This run uses the IHP SG13G2 PDK with a modified .lib file. The gates' delay, capacitance and power values were changed, so the results differ from those of the original IHP SG13G2. The other PDK files (.lef, .gds, wire RC) are unchanged.

$ cat config.mk
export PLATFORM = ihp-sg13g2
export DESIGN_NAME = rf_writeback
export DESIGN_NICKNAME = d
export VERILOG_FILES = /design/src/rtl/async_cpu_pkg.sv /design/src/rtl/wb_fifo.sv /design/src/rtl/rf_writeback.sv
export SDC_FILE = /design/constraint.sdc
export NUM_CORES = 1
export LEC_CHECK = 0
export BUFFER_PORTS_ARGS = -buffer_cell sg13g2_buf_2
export CELL_PAD_IN_SITES_DETAIL_PLACEMENT = 1
export CELL_PAD_IN_SITES_GLOBAL_PLACEMENT = 2
export CORE_AREA = 20 20 195 198
export DETAILED_ROUTE_END_ITERATION = 10
export DIE_AREA = 0 0 215 218
export LIB_FILES = /design/modified/sg13g2_stdcell_typ_1p20V_25C.lib
export PLACE_DENSITY_LB_ADDON = 0.1
export SYNTH_ARGS = -nofsm -noshare
export SYNTH_HDL_FRONTEND = slang
export SYNTH_SLANG_ARGS = --single-unit
$ cat constraint.sdc
create_clock -name clk -period 1.55 [get_ports clk]
set_clock_uncertainty 0.1 [all_clocks]
set_input_delay 0.155 -clock clk [delete_from_list [all_inputs] [get_ports clk]]
set_output_delay 0.155 -clock clk [all_outputs]
set_load 0.01 [all_outputs]
$ cat src/rtl/async_cpu_pkg.sv
// Shared types for the asynchronous-CPU writeback path: register data/address
// types, the writeback handshake state and the buffered result entry.
package async_cpu_pkg;

  localparam int DATA_WIDTH_DEF = 16;
  localparam int ADDR_WIDTH_DEF = 4;

  typedef logic [DATA_WIDTH_DEF-1:0] data_t;
  typedef logic [ADDR_WIDTH_DEF-1:0] addr_t;

  typedef enum logic [1:0] {
    IDLE = 2'd0,
    REQ  = 2'd1,
    REL  = 2'd2
  } wb_state_e;

  typedef struct packed {
    logic  we;
    addr_t addr;
    data_t data;
  } wb_entry_t;

endpackage

$ cat src/rtl/wb_fifo.sv
// Synchronous result FIFO for the writeback stage; exposes per-slot valid bits
// and the raw slot contents so the top can compare against fetch addresses.
module wb_fifo
  import async_cpu_pkg::*;
#(
  parameter type entry_t = wb_entry_t,
  parameter int  Depth   = 4,
  localparam int PtrW    = $clog2(Depth),
  localparam int CntW    = PtrW + 1,
  localparam int EntryW  = $bits(entry_t)
) (
  input  logic                    clk,
  input  logic                    rst_n,
  input  logic                    push,
  input  entry_t                  push_entry,
  input  logic                    pop,
  output entry_t                  head,
  output logic                    full,
  output logic                    empty,
  output logic [CntW-1:0]         count,
  output logic [Depth-1:0]        entry_vld,
  output logic [Depth*EntryW-1:0] entries_flat
);

  entry_t          mem_q [Depth];
  entry_t          mem_d [Depth];
  logic [PtrW-1:0] wr_ptr_q, wr_ptr_d;
  logic [PtrW-1:0] rd_ptr_q, rd_ptr_d;
  logic [CntW-1:0] count_q, count_d;
  logic            full_q, full_d;
  logic            do_push, do_pop;
  logic [PtrW-1:0] offs;

  always_comb begin
    do_pop   = pop && (count_q != '0);
    // A push into a full FIFO is fine when the head leaves on the same edge.
    do_push  = push && (!full_q || do_pop);
    mem_d    = mem_q;
    wr_ptr_d = wr_ptr_q;
    rd_ptr_d = rd_ptr_q;
    count_d  = count_q;
    if (do_push) begin
      mem_d[wr_ptr_q] = push_entry;
      wr_ptr_d        = wr_ptr_q + PtrW'(1);
    end
    if (do_pop) begin
      rd_ptr_d = rd_ptr_q + PtrW'(1);
    end
    case ({do_push, do_pop})
      2'b10:   count_d = count_q + CntW'(1);
      2'b01:   count_d = count_q - CntW'(1);
      default: count_d = count_q;
    endcase
    full_d = (count_d == CntW'(Depth));
  end

  always_ff @(posedge clk or negedge rst_n) begin
    if (!rst_n) begin
      wr_ptr_q <= '0;
      rd_ptr_q <= '0;
      count_q  <= '0;
      full_q   <= 1'b0;
    end else begin
      wr_ptr_q <= wr_ptr_d;
      rd_ptr_q <= rd_ptr_d;
      count_q  <= count_d;
      full_q   <= full_d;
    end
  end

  always_ff @(posedge clk) begin
    mem_q <= mem_d;
  end

  assign head  = mem_q[rd_ptr_q];
  assign full  = full_q;
  assign empty = (count_q == '0);
  assign count = count_q;

  // Slot i is live when its distance from the read pointer is below the count.
  always_comb begin
    offs         = '0;
    entry_vld    = '0;
    entries_flat = '0;
    for (int i = 0; i < Depth; i++) begin
      offs         = PtrW'(i) - rd_ptr_q;
      entry_vld[i] = CntW'(offs) < count_q;
      entries_flat[i*EntryW +: EntryW] = mem_q[i];
    end
  end

endmodule

$ cat src/rtl/rf_writeback.sv
// Writeback stage: buffers execute results and drains them into the
// asynchronous register file over a 4-phase req/ack handshake.
// Define WB_HAZARD_EN to build the pending-write hazard comparators.
module rf_writeback
  import async_cpu_pkg::*;
#(
  parameter int DataWidth = 16,
  parameter int AddrWidth = 4,
  parameter int Depth     = 4
) (
  input  logic                   clk,
  input  logic                   rst_n,
  input  logic                   in_valid,
  output logic                   in_ready,
  input  logic                   in_we,
  input  logic [AddrWidth-1:0]   in_addr,
  input  logic [DataWidth-1:0]   in_data,
  output logic                   rf_req,
  input  logic                   rf_ack,
  output logic                   rf_we,
  output logic [AddrWidth-1:0]   rf_addr_w,
  output logic [DataWidth-1:0]   rf_data_in,
  output logic [$clog2(Depth):0] pending_count,
  output logic                   idle,
  input  logic [AddrWidth-1:0]   chk_addr1,
  input  logic [AddrWidth-1:0]   chk_addr2,
  output logic                   hazard1,
  output logic                   hazard2
);

  localparam int CntW   = $clog2(Depth) + 1;
  localparam int EntryW = 1 + AddrWidth + DataWidth;

  typedef struct packed {
    logic                 we;
    logic [AddrWidth-1:0] addr;
    logic [DataWidth-1:0] data;
  } entry_t;

  entry_t                  push_entry;
  entry_t                  head;
  logic                    full, empty, push, pop;
  logic [CntW-1:0]         count;
  logic [Depth-1:0]        entry_vld;
  logic [Depth*EntryW-1:0] entries_flat;

  wb_state_e               state_q, state_d;
  logic                    rf_req_q, rf_req_d;
  logic                    rf_we_q, rf_we_d;
  logic [AddrWidth-1:0]    rf_addr_q, rf_addr_d;
  logic [DataWidth-1:0]    rf_data_q, rf_data_d;

  assign push_entry = '{we: in_we, addr: in_addr, data: in_data};
  assign push       = in_valid && !full;

  wb_fifo #(
    .entry_t (entry_t),
    .Depth   (Depth)
  ) u_fifo (
    .clk          (clk),
    .rst_n        (rst_n),
    .push         (push),
    .push_entry   (push_entry),
    .pop          (pop),
    .head         (head),
    .full         (full),
    .empty        (empty),
    .count        (count),
    .entry_vld    (entry_vld),
    .entries_flat (entries_flat)
  );

  // The head stays queued until ack is seen, so queue + in-flight covers
  // every write the register file has not yet committed.
  always_comb begin
    state_d   = state_q;
    rf_req_d  = rf_req_q;
    rf_we_d   = rf_we_q;
    rf_addr_d = rf_addr_q;
    rf_data_d = rf_data_q;
    pop       = 1'b0;
    case (state_q)
      IDLE: begin
        if (!empty && !rf_ack) begin
          rf_req_d  = 1'b1;
          rf_we_d   = head.we;
          rf_addr_d = head.addr;
          rf_data_d = head.data;
          state_d   = REQ;
        end
      end
      REQ: begin
        if (rf_ack) begin
          rf_req_d = 1'b0;
          pop      = 1'b1;
          state_d  = REL;
        end
      end
      REL: begin
        if (!rf_ack) begin
          rf_we_d = 1'b0;
          state_d = IDLE;
        end
      end
      default: state_d = IDLE;
    endcase
  end

  always_ff @(posedge clk or negedge rst_n) begin
    if (!rst_n) begin
      state_q   <= IDLE;
      rf_req_q  <= 1'b0;
      rf_we_q   <= 1'b0;
      rf_addr_q <= '0;
      rf_data_q <= '0;
    end else begin
      state_q   <= state_d;
      rf_req_q  <= rf_req_d;
      rf_we_q   <= rf_we_d;
      rf_addr_q <= rf_addr_d;
      rf_data_q <= rf_data_d;
    end
  end

  assign in_ready      = !full;
  assign rf_req        = rf_req_q;
  assign rf_we         = rf_we_q;
  assign rf_addr_w     = rf_addr_q;
  assign rf_data_in    = rf_data_q;
  assign pending_count = count;
  assign idle          = empty && (state_q == IDLE) && !rf_ack;

`ifdef WB_HAZARD_EN
  entry_t slot [Depth];

  always_comb begin
    hazard1 = 1'b0;
    hazard2 = 1'b0;
    for (int i = 0; i < Depth; i++) begin
      slot[i] = entry_t'(entries_flat[i*EntryW +: EntryW]);
      if (entry_vld[i] && slot[i].we && (slot[i].addr == chk_addr1)) hazard1 = 1'b1;
      if (entry_vld[i] && slot[i].we && (slot[i].addr == chk_addr2)) hazard2 = 1'b1;
    end
  end
`else
  logic unused_hazard_inputs;
  assign unused_hazard_inputs = ^{chk_addr1, chk_addr2, entry_vld, entries_flat};
  assign hazard1 = 1'b0;
  assign hazard2 = 1'b0;
`endif

endmodule

$ cat ihp-sg13g2_excerpts/config.mk
# From ihp-sg13g2/config.mk (excerpt)
# A value set with ?= is a default, which the design's own settings replace.
export DONT_USE_CELLS += \
sg13g2_lgcp_1 \
sg13g2_sighold \
sg13g2_slgcp_1 \
sg13g2_dfrbp_2
export CORE_MARGIN ?= 17.5
export PLACE_DENSITY ?= 0.65
export MIN_ROUTING_LAYER    ?= Metal2
export MAX_ROUTING_LAYER    ?= Metal5
$ cat ihp-sg13g2_excerpts/tech.lef
# From ihp-sg13g2/lef/sg13g2_tech.lef (excerpt)
LAYER Metal1
  TYPE ROUTING ;
  DIRECTION HORIZONTAL ;
  PITCH 0.42 ;
  WIDTH 0.16 ;
END Metal1
LAYER Metal2
  TYPE ROUTING ;
  DIRECTION VERTICAL ;
  PITCH 0.48 ;
  WIDTH 0.20 ;
END Metal2
LAYER Metal3
  TYPE ROUTING ;
  DIRECTION HORIZONTAL ;
  PITCH 0.42 ;
  WIDTH 0.20 ;
END Metal3
LAYER Metal4
  TYPE ROUTING ;
  DIRECTION VERTICAL ;
  PITCH 0.48 ;
  WIDTH 0.20 ;
END Metal4
LAYER Metal5
  TYPE ROUTING ;
  DIRECTION HORIZONTAL ;
  PITCH 0.42 ;
  WIDTH 0.20 ;
END Metal5
# From ihp-sg13g2/lef/sg13g2_stdcell.lef (excerpt)
SITE CoreSite
  CLASS CORE ;
  SIZE 0.48 BY 3.78 ;
END CoreSite
$ cat ihp-sg13g2_excerpts/setRC.tcl
# From ihp-sg13g2/setRC.tcl (excerpt)
# kohm/um and pF/um, for estimates until the routed wires are extracted.
set_layer_rc -layer Metal2 -resistance 2.53519E-03 -capacitance 1.69121E-04
set_layer_rc -layer Metal3 -resistance 1.54329E-03 -capacitance 1.82832E-04
set_layer_rc -layer Metal4 -resistance 6.31424E-04 -capacitance 1.66454E-04
set_layer_rc -layer Metal5 -resistance 6.84051E-04 -capacitance 8.57431E-05
set_wire_rc -signal -resistance 2.07259E-03 -capacitance 1.73072E-04
set_wire_rc -clock -resistance 2.48603E-03 -capacitance 1.44812E-04
$ cat ihp-sg13g2_excerpts/modified/cells.lib
/* Modified .lib (not the original IHP SG13G2 values) */
/* Excerpt of the modified library that the flow read. It holds, for a selection of cell families,
   the type with the most instances after synthesis of the first run. Some cells of the worst setup
   path after synthesis of the first run are included. Some of that path's arcs have their delay
   table, with only the index points near the path's slews and loads. Of an arc's conditions, only
   those that set its delay on the path are kept. The other tables are samples, cut to their first
   index points. Everything else is left out. */
/* /design/modified/sg13g2_stdcell_typ_1p20V_25C.lib (modified) */
library (sg13g2_stdcell_typ_1p20V_25C) {
  delay_model : table_lookup;
  capacitive_load_unit (1,pf);
  leakage_power_unit : "1pW";
  time_unit : "1ns";
  voltage_unit : "1V";
  nom_voltage : 1.2;
  power_lut_template (POWER_7x7ds1) {
    variable_1 : input_transition_time;
    variable_2 : total_output_net_capacitance;
  }
  lu_table_template (TIMING_DELAY_7x7ds1) {
    variable_1 : input_net_transition;
    variable_2 : total_output_net_capacitance;
  }
  power_lut_template (passive_POWER_7x1ds1) {
    variable_1 : input_transition_time;
  }
  cell (sg13g2_a221oi_1) {
    area : 14.5152;
    cell_leakage_power : 191.006;
    pin (Y) {
      direction : "output";
      function : "!((A1*A2)+(B1*B2)+C1)";
      timing () {
        related_pin : "A1";
        timing_sense : negative_unate;
        timing_type : combinational;
        cell_rise (TIMING_DELAY_7x7ds1) {
          index_1 ("0.0186, 0.0966, 0.174");
          index_2 ("0.001, 0.0234, 0.039");
          values ( \
            "0.122808, 0.353453, 0.511659", \
            "0.155408, 0.38847, 0.54707", \
            "0.178033, 0.414866, 0.573803" \
          );
        }
      }
    }
    pin (A1) {
      direction : "input";
      capacitance : 0.00261056;
      rise_capacitance : 0.0025883;
      fall_capacitance : 0.00263283;
    }
    pin (A2) {
      direction : "input";
      capacitance : 0.00264217;
      rise_capacitance : 0.00268467;
      fall_capacitance : 0.00259969;
    }
    pin (B1) {
      direction : "input";
      capacitance : 0.00257359;
      rise_capacitance : 0.00256626;
      fall_capacitance : 0.00258091;
    }
    pin (B2) {
      direction : "input";
      capacitance : 0.00265812;
      rise_capacitance : 0.00271502;
      fall_capacitance : 0.00260123;
    }
    pin (C1) {
      direction : "input";
      capacitance : 0.00251319;
      rise_capacitance : 0.00258137;
      fall_capacitance : 0.00244502;
    }
  }
  cell (sg13g2_and2_1) {
    area : 9.072;
    cell_leakage_power : 195.406;
    pin (X) {
      direction : "output";
      function : "(A*B)";
      timing () {
        related_pin : "A";
        timing_sense : positive_unate;
        timing_type : combinational;
        cell_rise (TIMING_DELAY_7x7ds1) {
          index_1 ("0.0186, 0.0966");
          index_2 ("0.001, 0.0234");
          values ( \
            "0.0974573, 0.198571", \
            "0.144776, 0.24732" \
          );
        }
      }
    }
    pin (A) {
      direction : "input";
      capacitance : 0.00195777;
      rise_capacitance : 0.00195916;
      fall_capacitance : 0.00195637;
    }
    pin (B) {
      direction : "input";
      capacitance : 0.00195281;
      rise_capacitance : 0.00199391;
      fall_capacitance : 0.00191171;
    }
  }
  cell (sg13g2_buf_16) {
    area : 45.36;
    pin (X) {
      direction : "output";
      function : "A";
      timing () {
        related_pin : "A";
        timing_sense : positive_unate;
        timing_type : combinational;
        cell_fall (TIMING_DELAY_7x7ds1) {
          index_1 ("0.0966, 0.174");
          index_2 ("0.001, 0.3744, 0.624");
          values ( \
            "0.105165, 0.176282, 0.21373", \
            "0.130983, 0.204245, 0.241818" \
          );
        }
      }
    }
    pin (A) {
      direction : "input";
      capacitance : 0.0167089;
      rise_capacitance : 0.0169891;
      fall_capacitance : 0.0164287;
    }
  }
  cell (sg13g2_buf_2) {
    area : 9.072;
    pin (X) {
      direction : "output";
      function : "A";
      timing () {
        related_pin : "A";
        timing_sense : positive_unate;
        timing_type : combinational;
        cell_rise (TIMING_DELAY_7x7ds1) {
          index_1 ("0.0186, 0.0966, 0.174");
          index_2 ("0.001, 0.0468");
          values ( \
            "0.0588717, 0.132512", \
            "0.0981838, 0.172959", \
            "0.12362, 0.19995" \
          );
        }
      }
    }
    pin (A) {
      direction : "input";
      capacitance : 0.00256687;
      rise_capacitance : 0.00260974;
      fall_capacitance : 0.00252401;
    }
  }
  cell (sg13g2_buf_8) {
    area : 23.5872;
    cell_leakage_power : 1357.67;
    pin (X) {
      direction : "output";
      function : "A";
      timing () {
        related_pin : "A";
        timing_sense : positive_unate;
        timing_type : combinational;
        cell_rise (TIMING_DELAY_7x7ds1) {
          index_1 ("0.0186, 0.0966");
          index_2 ("0.001, 0.1872");
          values ( \
            "0.0586639, 0.135147", \
            "0.0983624, 0.17608" \
          );
        }
      }
      internal_power () {
        related_pin : "A";
        rise_power (POWER_7x7ds1) {
          index_1 ("0.0186, 0.0966, 0.174");
          index_2 ("0.001, 0.1872, 0.312");
          values ( \
            "0.0435491, 0.0485297, 0.0487817", \
            "0.0426912, 0.0461376, 0.0473293", \
            "0.0432273, 0.0454163, 0.0456884" \
          );
        }
      }
    }
    pin (A) {
      direction : "input";
      capacitance : 0.00839446;
      rise_capacitance : 0.00853467;
      fall_capacitance : 0.00825427;
    }
  }
  cell (sg13g2_dfrbpq_1) {
    area : 48.9888;
    cell_leakage_power : 1026.14;
    pin (Q) {
      direction : "output";
      function : "IQ";
      timing () {
        related_pin : "CLK";
        timing_sense : non_unate;
        timing_type : rising_edge;
        cell_fall (TIMING_DELAY_7x7ds1) {
          index_1 ("0.0186, 0.0966");
          index_2 ("0.0234, 0.039");
          values ( \
            "0.282309, 0.329037", \
            "0.333252, 0.380164" \
          );
        }
      }
    }
    pin (CLK) {
      direction : "input";
      capacitance : 0.00254811;
      rise_capacitance : 0.0027318;
      fall_capacitance : 0.00233379;
      internal_power () {
        rise_power (passive_POWER_7x1ds1) {
          index_1 ("0.0186, 0.0966, 0.174");
          values ( \
            "0.0119305, 0.0115133, 0.0115419" \
          );
        }
      }
    }
    pin (D) {
      direction : "input";
      capacitance : 0.00130605;
      rise_capacitance : 0.00129677;
      fall_capacitance : 0.00131534;
    }
    pin (RESET_B) {
      direction : "input";
      capacitance : 0.00467973;
      rise_capacitance : 0.00468886;
      fall_capacitance : 0.00467211;
    }
    ff (IQ,IQN) {
      clear : "RESET_B'";
      clocked_on : "CLK";
      next_state : "D";
    }
  }
  cell (sg13g2_inv_1) {
    area : 5.4432;
    cell_leakage_power : 119.706;
    pin (Y) {
      direction : "output";
      function : "!(A)";
      timing () {
        related_pin : "A";
        timing_sense : negative_unate;
        timing_type : combinational;
        cell_rise (TIMING_DELAY_7x7ds1) {
          index_1 ("0.0186, 0.0966");
          index_2 ("0.001, 0.0234, 0.039");
          values ( \
            "0.0275567, 0.113762, 0.171704", \
            "0.0533768, 0.170688, 0.230938" \
          );
        }
      }
    }
    pin (A) {
      direction : "input";
      capacitance : 0.00197854;
      rise_capacitance : 0.00201425;
      fall_capacitance : 0.00194284;
    }
  }
  cell (sg13g2_mux2_1) {
    area : 18.144;
    cell_leakage_power : 342.411;
    pin (X) {
      direction : "output";
      function : "(!S*A0)+(S*A1)";
      timing () {
        related_pin : "S";
        timing_sense : negative_unate;
        timing_type : combinational;
        when : "(A0 * !A1)";
        cell_fall (TIMING_DELAY_7x7ds1) {
          index_1 ("0.0186, 0.0966, 0.174");
          index_2 ("0.001, 0.0234");
          values ( \
            "0.216227, 0.319307", \
            "0.268308, 0.371275", \
            "0.301495, 0.404279" \
          );
        }
      }
      internal_power () {
        related_pin : "S";
        rise_power (POWER_7x7ds1) {
          index_1 ("0.0186, 0.0966");
          index_2 ("0.001, 0.0234");
          values ( \
            "0.00789679, 0.00822791", \
            "0.00781732, 0.00813166" \
          );
        }
      }
    }
    pin (A0) {
      direction : "input";
      capacitance : 0.00225225;
      rise_capacitance : 0.00228664;
      fall_capacitance : 0.00221784;
    }
    pin (A1) {
      direction : "input";
      capacitance : 0.00233653;
      rise_capacitance : 0.00237079;
      fall_capacitance : 0.00230228;
    }
    pin (S) {
      direction : "input";
      capacitance : 0.00409075;
      rise_capacitance : 0.00412824;
      fall_capacitance : 0.00405326;
    }
  }
  cell (sg13g2_nand3b_1) {
    area : 12.7008;
    cell_leakage_power : 127.798;
    pin (Y) {
      direction : "output";
      function : "!(!A_N*B*C)";
      timing () {
        related_pin : "B";
        timing_sense : negative_unate;
        timing_type : combinational;
        cell_rise (TIMING_DELAY_7x7ds1) {
          index_1 ("0.0186, 0.0966");
          index_2 ("0.001, 0.0234, 0.039");
          values ( \
            "0.0551434, 0.176233, 0.258297", \
            "0.1078, 0.258195, 0.342449" \
          );
        }
      }
    }
    pin (A_N) {
      direction : "input";
      capacitance : 0.00146689;
      rise_capacitance : 0.00148666;
      fall_capacitance : 0.00144711;
    }
    pin (B) {
      direction : "input";
      capacitance : 0.00196224;
      rise_capacitance : 0.002032;
      fall_capacitance : 0.00189247;
    }
    pin (C) {
      direction : "input";
      capacitance : 0.00197329;
      rise_capacitance : 0.00205336;
      fall_capacitance : 0.00189323;
    }
  }
  cell (sg13g2_nor2_1) {
    area : 7.2576;
    cell_leakage_power : 129.361;
    pin (Y) {
      direction : "output";
      function : "!(A+B)";
      timing () {
        related_pin : "A";
        timing_sense : negative_unate;
        timing_type : combinational;
        cell_rise (TIMING_DELAY_7x7ds1) {
          index_1 ("0.0186, 0.0966, 0.174");
          index_2 ("0.001, 0.0234, 0.039");
          values ( \
            "0.0436258, 0.179834, 0.273204", \
            "0.068235, 0.212202, 0.305886", \
            "0.0816067, 0.240444, 0.335323" \
          );
        }
      }
    }
    pin (A) {
      direction : "input";
      capacitance : 0.00228051;
      rise_capacitance : 0.00225914;
      fall_capacitance : 0.00230189;
    }
    pin (B) {
      direction : "input";
      capacitance : 0.00218929;
      rise_capacitance : 0.00224458;
      fall_capacitance : 0.00213401;
    }
  }
  cell (sg13g2_o21ai_1) {
    area : 9.072;
    cell_leakage_power : 144.37;
    pin (Y) {
      direction : "output";
      function : "!((A1+A2)*B1)";
      timing () {
        related_pin : "A1";
        timing_sense : negative_unate;
        timing_type : combinational;
        cell_rise (TIMING_DELAY_7x7ds1) {
          index_1 ("0.0186, 0.0966, 0.174");
          index_2 ("0.001, 0.0234, 0.039");
          values ( \
            "0.121652, 0.407001, 0.602391", \
            "0.173534, 0.465978, 0.661883", \
            "0.207269, 0.516452, 0.713074" \
          );
        }
      }
    }
    pin (A1) {
      direction : "input";
      capacitance : 0.00269724;
      rise_capacitance : 0.00277134;
      fall_capacitance : 0.00262314;
    }
    pin (A2) {
      direction : "input";
      capacitance : 0.00267248;
      rise_capacitance : 0.00282203;
      fall_capacitance : 0.00252293;
    }
    pin (B1) {
      direction : "input";
      capacitance : 0.0025677;
      rise_capacitance : 0.0026397;
      fall_capacitance : 0.00249571;
    }
  }
  cell (sg13g2_or3_2) {
    area : 14.5152;
    cell_leakage_power : 287.951;
    pin (X) {
      direction : "output";
      function : "(A+B+C)";
      timing () {
        related_pin : "B";
        timing_sense : positive_unate;
        timing_type : combinational;
        cell_fall (TIMING_DELAY_7x7ds1) {
          index_1 ("0.0186, 0.0966");
          index_2 ("0.001, 0.0468");
          values ( \
            "0.257981, 0.402582", \
            "0.303611, 0.448733" \
          );
        }
      }
    }
    pin (A) {
      direction : "input";
      capacitance : 0.00235298;
      rise_capacitance : 0.00236052;
      fall_capacitance : 0.00234542;
    }
    pin (B) {
      direction : "input";
      capacitance : 0.0022946;
      rise_capacitance : 0.00232626;
      fall_capacitance : 0.00226294;
    }
    pin (C) {
      direction : "input";
      capacitance : 0.00218101;
      rise_capacitance : 0.00227045;
      fall_capacitance : 0.00209156;
    }
  }
  cell (sg13g2_tiehi) {
    area : 7.2576;
    cell_leakage_power : 71.4213;
    pin (L_HI) {
      direction : "output";
      function : "1";
    }
  }
  cell (sg13g2_xnor2_1) {
    area : 14.5152;
    cell_leakage_power : 286.307;
    pin (Y) {
      direction : "output";
      function : "!(A^B)";
      timing () {
        related_pin : "A";
        timing_sense : non_unate;
        timing_type : combinational;
        cell_rise (TIMING_DELAY_7x7ds1) {
          index_1 ("0.0186, 0.0966");
          index_2 ("0.001, 0.0234");
          values ( \
            "0.0565719, 0.193872", \
            "0.0852153, 0.227326" \
          );
        }
      }
    }
    pin (A) {
      direction : "input";
      capacitance : 0.00387904;
      rise_capacitance : 0.00390194;
      fall_capacitance : 0.00385613;
    }
    pin (B) {
      direction : "input";
      capacitance : 0.00351093;
      rise_capacitance : 0.00352563;
      fall_capacitance : 0.00349624;
    }
  }
}
# results with the modified .lib
Cells and area after synthesis of the first run, for the excerpt's cell types
Instances and area: dfrbpq_1 (number 116, total area 5682.7 µm²); mux2_1 (number 104, total area 1887.0 µm²); buf_8 (number 11, total area 259.5 µm²); o21ai_1 (number 7, total area 63.5 µm²); nor2_1 (number 7, total area 50.8 µm²); xnor2_1 (number 5, total area 72.6 µm²); inv_1 (number 5, total area 27.2 µm²); buf_2 (number 4, total area 36.3 µm²); a221oi_1 (number 2, total area 29.0 µm²); nand3b_1 (number 2, total area 25.4 µm²); buf_16 (number 1, total area 45.4 µm²); or3_2 (number 1, total area 14.5 µm²); and2_1 (number 1, total area 9.1 µm²); tiehi (number 1, total area 7.3 µm²); other types (17) (number 53, total area 1132.1 µm²); all cells (number 320, total area 9342.3 µm²).

Cell delays on the worst setup path before layout of the first run
No wires, ideal clock.

Path type: flip-flop to flip-flop. Clock arrival at the launching flip-flop: 0.0000 ns.

Arcs: dfrbpq_1 (arc CLK to Q, transitions rise to fall, input slew 0.0000 ns, fanout 2, output load 0.0264 pF, arc delay 0.2792 ns); buf_16 (arc A to X, transitions fall to fall, input slew 0.1184 ns, fanout 9, output load 0.0210 pF, arc delay 0.1163 ns); or3_2 (arc B to X, transitions fall to fall, input slew 0.0248 ns, fanout 4, output load 0.0088 pF, arc delay 0.2861 ns); nand3b_1 (arc B to Y, transitions fall to rise, input slew 0.0798 ns, fanout 1, output load 0.0026 pF, arc delay 0.1068 ns); buf_2 (arc A to X, transitions rise to rise, input slew 0.0779 ns, fanout 2, output load 0.0171 pF, arc delay 0.1149 ns); buf_8 (arc A to X, transitions rise to rise, input slew 0.0506 ns, fanout 10, output load 0.0413 pF, arc delay 0.0916 ns); mux2_1 (arc S to X, transitions rise to fall, input slew 0.0369 ns, fanout 1, output load 0.0013 pF, arc delay 0.2299 ns).

Arrival time: 1.2248 ns. Data required time: 1.2769 ns. Slack: 0.0521 ns.

# results with the modified .lib
==> flow_summary.json, run 1 <==
{
  "area_growth_pct": 35.4,
  "rsz0062_at_grt": "no",
  "diodes": 0,
  "vias": 3089,
  "dpl.hpwl_mm": 11.9,
  "post_drt_wl_per_cell_um": 30.3,
  "leakagePower_nw": 1560,
  "combPwrFrac_pct": 21.4,
  "cts_buffers": 49,
  "drc_errors": 0,
  "start_kind": "register",
  "ys_types": 31,
  "coreArea_um2": 30400,
  "synth_ff_type": "dfrbpq_1",
  "via_per_inst": 5.45,
  "cts_tree": "built",
  "grt_use_total_pct": 5.07,
  "num_rows": 46,
  "fp.dieW_um": 215,
  "synth_top_area_share_pct": 60.8,
  "slew-limit-headroom_pct": 89.2,
  "cts-root-buf": "buf_8",
  "fin_util_pct": 41.7,
  "drtIter0Drc": 61,
  "r2r-start": "u_fifo.count[1]",
  "p_switching_mw": 2.74,
  "io_buffers": 51,
  "synth.area.top_cells": "dfrbpq_1 (61%), mux2_1 (20%), mux4_1 (8.6%)",
  "grt_pass1_vias": 3620,
  "power_frac_clock_pct": 32.3,
  "wl_metal2_mm": 9.33,
  "ios": 62,
  "min_period_ns": 1.44,
  "route.metal3.wl_mm": 7.83,
  "netlist_area_um2": 9340,
  "setup_viol": 0,
  "worstPathArrival_ns": 1.56,
  "switching_share_pct": 17.9,
  "seq_power_share_pct": 46.3,
  "violations": "max-fanout violations",
  "tns_ns": 0,
  "synth_cells": 320,
  "min_from": "in_valid",
  "maxSlewViolCount": 0,
  "cap_violations": 0,
  "cp-end-kind": "register",
  "clk_pin_slew_ns": 0.02,
  "grt_pass1_wl_mm": 26.0,
  "r2r_slack_ns": 0.11,
  "status": "finished with violations",
  "nets": 590,
  "ff2ff_path_depth": 5,
  "hp-class": "input pin to register",
  "hold_viol": 0,
  "tightest_slew_ns": 0.270,
  "grt_max_degree": 17,
  "synthTopCellsByCount": "dfrbpq_1 (116), mux2_1 (104), mux4_1 (21)",
  "drv_fanout": 1,
  "tap_cells": 0,
  "drtAntennaViolNets": 0,
  "cts_num_sinks": 116,
  "h-tree-depth": 5,
  "ys_warn_count": 1,
  "synth_area_leader_cell": "dfrbpq_1",
  "dr_wl_metal4_um": 8,
  "wirelength_mm": 17.2,
  "ys_seq_area_share_pct": 60.8,
  "critical_path_required_ns": 1.66,
  "finalCritPeriodShare_pct": 93.0,
  "die_h_um": 218,
  "cts_buffer_depth": 3,
  "min_path_cells": 4,
  "peakVddDrop_v": 0.0102,
  "routabilityCongestion": 0.482,
  "hold_path_end": "u_fifo.wr_ptr_q[0]",
  "critical_path_class": "register to register",
  "syn_area_per_cell_um2": 29.2,
  "dr.pass1.iters": 4,
  "r2r_end": "rf_addr_w[3]",
  "synth.most_common_cell": "dfrbpq_1",
  "dr.max_layer_used": "Metal4",
  "crit_fanout": 8,
  "powerDensity_nw_per_um2": 1210,
  "ys_ff_latch": 116,
  "grt_overflow_total": 0,
  "clock_latency_ns": 0.39,
  "dieArea_um2": 46900,
  "antenna_found_initial": 0,
  "start_util_pct": 30.8,
  "internal-power_mw": 12.6,
  "max_freq_mhz": 694,
  "drive_above_1_share_pct": 25.6
}
[cell usage in the layout (no fill, tap or decap)]
| cell | n |
|---|---|
| dfrbpq_1 | 115 |
| mux2_1 | 104 |
| tiehi | 84 |
| buf_2 | 71 |
| buf_8 | 44 |
| buf_1 | 28 |
| dlygate4sd3_1 | 23 |
| mux4_1 | 21 |
| buf_16 | 18 |
| o21ai_1 | 7 |
| nor2_1 | 7 |
| inv_1 | 5 |
| xnor2_1 | 5 |
| nor2_2 | 3 |
| nor2b_1 | 2 |
| nand3b_1 | 2 |
| nor3_1 | 2 |
| a221oi_1 | 2 |
| a21oi_1 | 2 |
| nand2_2 | 2 |
| nand2_1 | 2 |
| nor4_1 | 2 |
| a22oi_1 | 2 |
| nor3_2 | 2 |
| xor2_1 | 2 |
| tielo | 2 |
| buf_4 | 2 |
| or2_2 | 1 |
| nand3_1 | 1 |
| and2_1 | 1 |
| nand4_1 | 1 |
| or3_2 | 1 |
| dfrbpq_2 | 1 |
[layer usage]
metal | vias up | global-route usage, %
Metal1 | 1688 | -
Metal2 | 1395 | 11.6
Metal3 | 6 | 8.88
Metal4 | 0 | 0
Metal5 | - | 0
[critical path, stage by stage, from the launching register on]
cell	delay, ns
dfrbpq_1	0.23
or3_2	0.32
nand3b_1	0.16
buf_8	0.14
buf_16	0.09
mux2_1	0.23
[cell families after synthesis]
family,share of synthesized area [%]
AO/OA/AOI/OAI,1.42
flip-flops,60.8
buffers and inverters,4.64
multiplexers,28.8
other,0.155
AND/OR/NAND/NOR,3.11
XOR/XNOR,1.09
[state kept, by name, indices dropped and copies added (netlist names)]
name                 count
u_fifo.entries_flat     84
rf_data_in              16
rf_addr_w                4
u_fifo.count             3
state_q                  2
u_fifo.rd_ptr_q          2
u_fifo.wr_ptr_q          2
rf_req                   1
rf_we                    1
u_fifo.full              1
[worst max path at each step]
stage                          startpoint                 endpoint  slack (ns)
after global placement           in_valid  u_fifo.entries_flat[23]        0.03
after detailed placement         in_valid  u_fifo.entries_flat[22]        0.03
after floorplan           u_fifo.count[0]             rf_addr_w[0]        0.05
after CTS                 u_fifo.count[0]            rf_data_in[8]        0.03
final                     u_fifo.count[1]             rf_addr_w[3]        0.11
after global routing      u_fifo.count[2]                     idle       0.002
[power by group through the flow]
| stage | Clock [mW] | Sequential [mW] | Combinational, mW |
|---|---|---|---|
| 2_1_floorplan | 0 | 7.03 | 2.32 |
| 3_3_place_gp | 0 | 7.13 | 3.17 |
| 3_5_place_dp | 0 | 7.14 | 3.21 |
| 4_1_cts | 5.00 | 7.12 | 3.28 |
| 5_1_grt | 5.19 | 7.22 | 3.61 |
| 6_report | 4.94 | 7.09 | 3.28 |
[through the flow]
step	hold WS, ns	area (µm²)	worst slack (ns)	power (mW)	cells
floorplan	0.173	9950	0.0521	9.35	404
detailed placement	0.304	10500	0.0271	10.4	469
global placement	0.285	10500	0.0335	10.3	469
CTS	0.0578	12500	0.0269	15.4	553
finish	0.108	12700	0.108	15.3	567
global route	0.118	12700	0.00169	16.0	567
[area by class of cell]
type	count	area, µm²
Clock buffer	61	1610
Fill cell	1903	17700
Inverter	5	27.2
Multi-Input combinational cell	174	3210
Sequential cell	116	5680
Tie cell	86	624
Timing Repair Buffer	125	1490
[repair_timing]
item | 4_1_cts | 5_1_grt
endpoints found under the setup margin | 0 | 36
hold endpoints to repair | 88 | 0
resized for setup | 0 | 5
setup buffers | 0 | 14
hold buffers | 23 | 0
Note: power is estimated with default switching activity, not from simulation.
==> inputs of run 2 (changes only) <==
- ABC_AREA: unset -> 1
- CORE_AREA: 20 20 195 198 -> 20 20 202 205
- DIE_AREA: 0 0 215 218 -> 0 0 222 225
- GPL_ROUTABILITY_DRIVEN: unset -> 0
# results with the modified .lib
==> run 2 against run 1 <==
The run still ends with max-fanout violations unresolved. Combinational power about the same. Sequential share of layout area down 1.4 points. Wire length up 19%. Core utilization down 2.0 points. Cell area up 3.2%. Clock power about the same. Critical path type is now register to output pin. Largest power group unchanged.
==> flow_summary.json, run 2 <==
{
  "cts-root-buf": "buf_8",
  "hp-class": "register to register",
  "synth_ff_type": "dfrbpq_1",
  "grt_max_degree": 17,
  "leakagePower_nw": 1660,
  "netlist_area_um2": 10100,
  "drtIter0Drc": 113,
  "ys_warn_count": 1,
  "busiest_layer": "Metal2",
  "num_rows": 48,
  "grt_overflow_total": 0,
  "cpMaxStageDelayCell": "dfrbpq_1",
  "crit_chain": "nor3_2 > buf_2 > inv_1 > nor3_1 > buf_2",
  "fillers": 2321,
  "tns_ns": 0,
  "drtAntennaViolNets": 0,
  "ys_types": 24,
  "grt_pass1_wl_mm": 32.6,
  "start_kind": "register",
  "powerDensity_nw_per_um2": 1150,
  "coreArea_um2": 32900,
  "hold_viol": 0,
  "status": "finished with violations",
  "setup_viol": 0,
  "start_util_pct": 30.6,
  "largest_reg_flops": 84,
  "via_per_inst": 5.19,
  "tap_cells": 0,
  "die_h_um": 225,
  "critical_path_class": "register to output pin",
  "worstPathArrival_ns": 1.17,
  "post-place-ws_ns": 0.0632,
  "clock_latency_ns": 0.38,
  "ys_ff_latch": 116,
  "gr-usage-metal4_pct": 0.122,
  "synthTopCellsByCount": "nor2_1 (216), dfrbpq_1 (116), a21oi_1 (91)",
  "cpMostUsedCell": "buf_2",
  "post_drt_wl_per_cell_um": 24.0,
  "rsz0062_at_grt": "no",
  "ios": 62,
  "grt_use_total_pct": 5.72,
  "peakVddDrop_v": 0.00740,
  "dieArea_um2": 50000,
  "synth_area_leader_cell": "dfrbpq_1",
  "io_buffers": 51,
  "stdcell_count": 849,
  "min_period_ns": 1.43,
  "path_delay_family": "buffers and inverters",
  "grt_pass1_vias": 5097,
  "cts_buffer_depth": 3,
  "synth_cells": 600,
  "slew-limit-headroom_pct": 89.8,
  "placed_cell_area_um2": 11000,
  "vias": 4404,
  "dpl.hpwl_mm": 15.2,
  "antenna_found_initial": 0,
  "fp.dieW_um": 222,
  "drv_fanout": 1,
  "regArea_um2": 5680,
  "drc_errors": 0,
  "setup_slack_ns": 0.122,
  "crit_fanout": 5,
  "synth.area.top_cells": "dfrbpq_1 (56%), nor2_1 (16%), a21oi_1 (8.2%)",
  "synth_top_area_share_pct": 56.4,
  "cts_num_sinks": 116,
  "syn_area_per_cell_um2": 16.8,
  "critical_path_required_ns": 1.29,
  "cp-end-kind": "output pin",
  "path_buf_inv": 3,
  "h-tree-depth": 5,
  "synth.most_common_cell": "nor2_1",
  "use_metal2_pct": 13.1,
  "ys_seq_area_share_pct": 56.4,
  "cpPeakStageDelay_ns": 0.28,
  "dr.pass1.iters": 4,
  "max_freq_mhz": 700,
  "drive_above_1_share_pct": 20.7,
  "most-common-layout-cells": "nor2_1 (216), dfrbpq_1 (115), a21oi_1 (91)",
  "violations": "max-fanout violations",
  "gr-usage-metal3_pct": 9.90,
  "cap_violations": 0,
  "area_growth_pct": 29.7,
  "cts_tree": "built",
  "diodes": 0,
  "layout_commonest_cell": "nor2_1",
  "multiInputGateArea_um2": 3410,
  "cts_buffers": 49,
  "placed_cells": 760,
  "wirelength_mm": 20.4,
  "tightest_slew_ns": 0.256,
  "maxSlewViolCount": 0,
  "clk_pin_slew_ns": 0.02,
  "finalCritPeriodShare_pct": 92.1,
  "fin_area_um2": 13100,
  "nets": 872
}
[run 2: cell types whose count changed in the layout (fill, tap and decap cells not counted), moves of 4 or more]
| cell | before | now |
|---|---|---|
| nor2_1 | 7 | 216 |
| mux2_1 | 104 | 0 |
| a21oi_1 | 2 | 91 |
| nor3_1 | 2 | 47 |
| inv_1 | 5 | 37 |
| mux4_1 | 21 | 0 |
| a21oi_2 | 0 | 16 |
| buf_1 | 28 | 42 |
| buf_2 | 71 | 85 |
| buf_8 | 44 | 36 |
| nor3_2 | 2 | 10 |
| o21ai_1 | 7 | 0 |
| nor2b_1 | 2 | 6 |
[run 2: path summary, 6_finish.rpt]
check	slack (ns)	depth (start not counted)	to	startpoint
max	0.12	5	idle	u_fifo.count[0]
min reg2reg	0.27	2	u_fifo.entries_flat[55]	u_fifo.entries_flat[55]
max reg2reg	0.18	7	u_fifo.entries_flat[1]	u_fifo.full
max in group asynchronous	0.65	3	rf_data_in[14]	rst_n
min	0.27	2	u_fifo.entries_flat[55]	u_fifo.entries_flat[55]
min in group asynchronous	0.35	2	state_q[0]	rst_n
[run 2: routing by layer]
| metal | wire length (µm) | share of wire [%] | vias to the layer above |
|---|---|---|---|
| Metal1 | - | - | 2420 |
| Metal3 | 9630 | 47 | 20 |
| Metal5 | 0 | 0 | - |
| Metal4 | 168 | 0.82 | 0 |
| Metal2 | 10600 | 52 | 1964 |
[run 2: area by class of cell]
type                            instances  share of cell area (%)
Sequential cell                       116                    43.5
Timing Repair Buffer                  145                    11.3
Multi-Input combinational cell        398                    26.1
Clock buffer                           61                    12.3
Tie cell                               86                    4.78
Inverter                               43                    1.96
[run 2: tightest hold or removal path, delay by kind of cell (launching register included)]
family / cells / cell delay (ns)
AO/OA/AOI/OAI: 1 / 0.04
AND/OR/NAND/NOR: 1 / 0.06
flip-flops: 1 / 0.23
[run 2: timing repair]
item,4_1_cts,5_1_grt
hold endpoints to repair,92,0
cloned,0,0
pin swaps,0,1
setup buffers,0,4
hold buffers,24,0
resized for setup,1,4
setup endpoints to repair,1,7
[run 2: report_power, final]
part,total (mW),switching (mW),internal (mW)
combinational,3.25,1.66,1.59
clock,4.95,1.17,3.78
sequential,6.85,0.420,6.43
[run 2: cells by family (layout without fill, tap and decap cells)]
group           Yosys count  count (layout)  synth area share [%]
simple gates            286             286                  22.6
buf+inv                  84             249                  9.62
flops                   116             116                  56.4
compound gates          108             108                  10.6
other cells               2              86                 0.144
xor+xnor                  4               4                 0.577
[run 2: per-stage QoR]
step / total power, mW / util [%] / hold WS [ns]
floorplan: 9.12 / - / 0.186
global placement: 10.1 / 33.4 / 0.266
detailed placement: 10.2 / 33.4 / 0.266
CTS: 15.3 / 39.5 / 0.279
global route: 16.0 / 39.7 / 0.292
finish: 15.1 / 39.7 / 0.275
==> inputs of run 3 (changes only) <==
- CORE_AREA: 20 20 202 205 -> 20 20 183 226
- DIE_AREA: 0 0 222 225 -> 0 0 203 246
# results with the modified .lib
==> run 3 against run 2 <==
The flow still finishes with violations (max-fanout violations). Sequential power barely moved. Register-to-register slack got worse by 0.04 ns. Core utilization is 0.27 points higher. Global-route usage fell by 0.092 points. Worst hold slack better by 0.0029 ns. Clock power about the same. Clock-buffer cell count unchanged. Critical path depth rose by 2. Sequential share of layout area rose by 0.11 points. Via count decreased by 0.73%. Largest power group unchanged. First-iteration DRC count is 1.8% higher.
==> flow_summary.json, run 3 (synthesized netlist as in run 2, its figures left out) <==
{
  "status": "finished with violations",
  "violations": "max-fanout violations",
  "layout_commonest_cell": "nor2_1",
  "grt_use_total_pct": 5.62,
  "grt_overflow_total": 0,
  "critical_path_class": "register to register",
  "tightest_slew_ns": 0.220,
  "largest_reg_flops": 84,
  "path_delay_family": "buffers and inverters",
  "critical_path_required_ns": 1.66,
  "num_rows": 53,
  "setup_viol": 0,
  "busiest_layer": "Metal2",
  "drc_errors": 0,
  "hp-class": "register to register",
  "io_buffers": 51,
  "rsz0062_at_grt": "no",
  "grt_pass1_vias": 4943,
  "vias": 4372,
  "fp.dieW_um": 203,
  "gr-usage-metal3_pct": 9.63,
  "cts.repair.resized": 0,
  "cap_violations": 0,
  "power_frac_clock_pct": 33.0,
  "drtAntennaViolNets": 0,
  "path_buf_inv": 3,
  "diodes": 0,
  "die_h_um": 246,
  "seq_power_share_pct": 45.7,
  "start_util_pct": 30.9,
  "max_freq_mhz": 710,
  "grt_pass1_wl_mm": 32.2,
  "cts_tree": "built",
  "drtIter0Drc": 115,
  "r2r_slack_ns": 0.14,
  "dpl.hpwl_mm": 15.0,
  "crit_fanout": 8,
  "worstPathArrival_ns": 1.51,
  "placed_cells": 762,
  "internal-power_mw": 11.7,
  "leakagePower_nw": 1630,
  "peakVddDrop_v": 0.00991,
  "slew-limit-headroom_pct": 91.2,
  "min_period_ns": 1.41,
  "tap_cells": 0,
  "hold_viol": 0,
  "tns_ns": 0,
  "post_drt_wl_per_cell_um": 23.7,
  "crit_chain": "nor2_2 > inv_4 > nor3_2 > buf_8 > buf_1 > nor2_1 > a21oi_1",
  "gr-usage-metal4_pct": 0,
  "switching_share_pct": 21.7,
  "clock_latency_ns": 0.38,
  "h-tree-depth": 5,
  "antenna_found_initial": 0,
  "drv_fanout": 1,
  "cts_buffer_depth": 3,
  "nets": 873,
  "placed_cell_area_um2": 11000,
  "cp-end-kind": "register",
  "start_kind": "register",
  "wirelength_mm": 20.1,
  "dieArea_um2": 49900,
  "grt_max_degree": 17,
  "dr.pass1.iters": 4,
  "ios": 62,
  "powerDensity_nw_per_um2": 1150,
  "cts_num_sinks": 116,
  "stdcell_count": 850,
  "most-common-layout-cells": "nor2_1 (216), dfrbpq_1 (116), a21oi_1 (91)",
  "finalCritPeriodShare_pct": 90.8,
  "cpMaxStageDelayCell": "dfrbpq_1",
  "coreArea_um2": 32600,
  "combPwrFrac_pct": 21.3,
  "cts_buffers": 49,
  "maxSlewViolCount": 0,
  "area_growth_pct": 29.3,
  "p_switching_mw": 3.26,
  "clk_pin_slew_ns": 0.02,
  "use_metal2_pct": 13.2,
  "fin_area_um2": 13000,
  "via_per_inst": 5.14,
  "cpPeakStageDelay_ns": 0.23,
  "cts-root-buf": "buf_8",
  "drive_above_1_share_pct": 19.2
}
## run 3: cell types whose count changed in the layout (fill, tap and decap cells not counted), sizes merged
cell	previous run	this run
buf	182	183
## run 3: final timing paths
path,startpoint,to,depth (start not counted)
max,u_fifo.full,u_fifo.entries_flat[1],7
max in group asynchronous,rst_n,rf_addr_w[1],3
max reg2reg,u_fifo.full,u_fifo.entries_flat[1],7
min in group asynchronous,rst_n,state_q[1],2
min reg2reg,u_fifo.entries_flat[41],u_fifo.entries_flat[41],2
min,u_fifo.entries_flat[41],u_fifo.entries_flat[41],2
## run 3: power groups by stage
stage          Sequential (mW)  Combinational, mW  Clock [mW]
3_3_place_gp              6.88               3.18           0
5_1_grt                   6.99               3.75        5.18
4_1_cts                   6.88               3.31        5.01
3_5_place_dp              6.90               3.24           0
2_1_floorplan             6.80               2.32           0
6_report                  6.86               3.20        4.94
## run 3: layout make-up
| class | instances | area, µm² |
|---|---|---|
| repair buffers | 146 | 1440 |
| multi-input cells | 398 | 3400 |
| flip-flops and latches | 116 | 5680 |
| tie cells | 86 | 624 |
| inverters | 43 | 256 |
| fillers | 2293 | 19600 |
| clock buffers | 61 | 1610 |
## run 3: metrics by stage
step / setup slack [ns] / power (mW) / hold slack, ns / utilization (%)
4_1_cts: 0.00971 / 15.2 / 0.280 / 39.9
5_1_grt: 0.0118 / 15.9 / 0.299 / 40.0
6_report: 0.142 / 15.0 / 0.278 / 40.0
3_5_place_dp: 0.106 / 10.1 / 0.268 / 33.7
2_1_floorplan: 0.457 / 9.12 / 0.186 / -
3_3_place_gp: 0.155 / 10.1 / 0.265 / 33.7
## run 3: worst min-delay path: stages (launching register included)
cell and delay [ns]:
dfrbpq_1 0.23, nor2_1 0.06, a21oi_1 0.04
## run 3: timing repair
action	CTS	global route
hold buffers	24	0
endpoints found under the setup margin	0	4
endpoints found under the hold margin	90	0
setup buffers	0	3
## run 3: per-layer routing
metal   routed length [µm]  share of wire [%]
Metal5                   0                  0
Metal3                9550                 48
Metal2               10500                 52
Metal4                  60               0.30
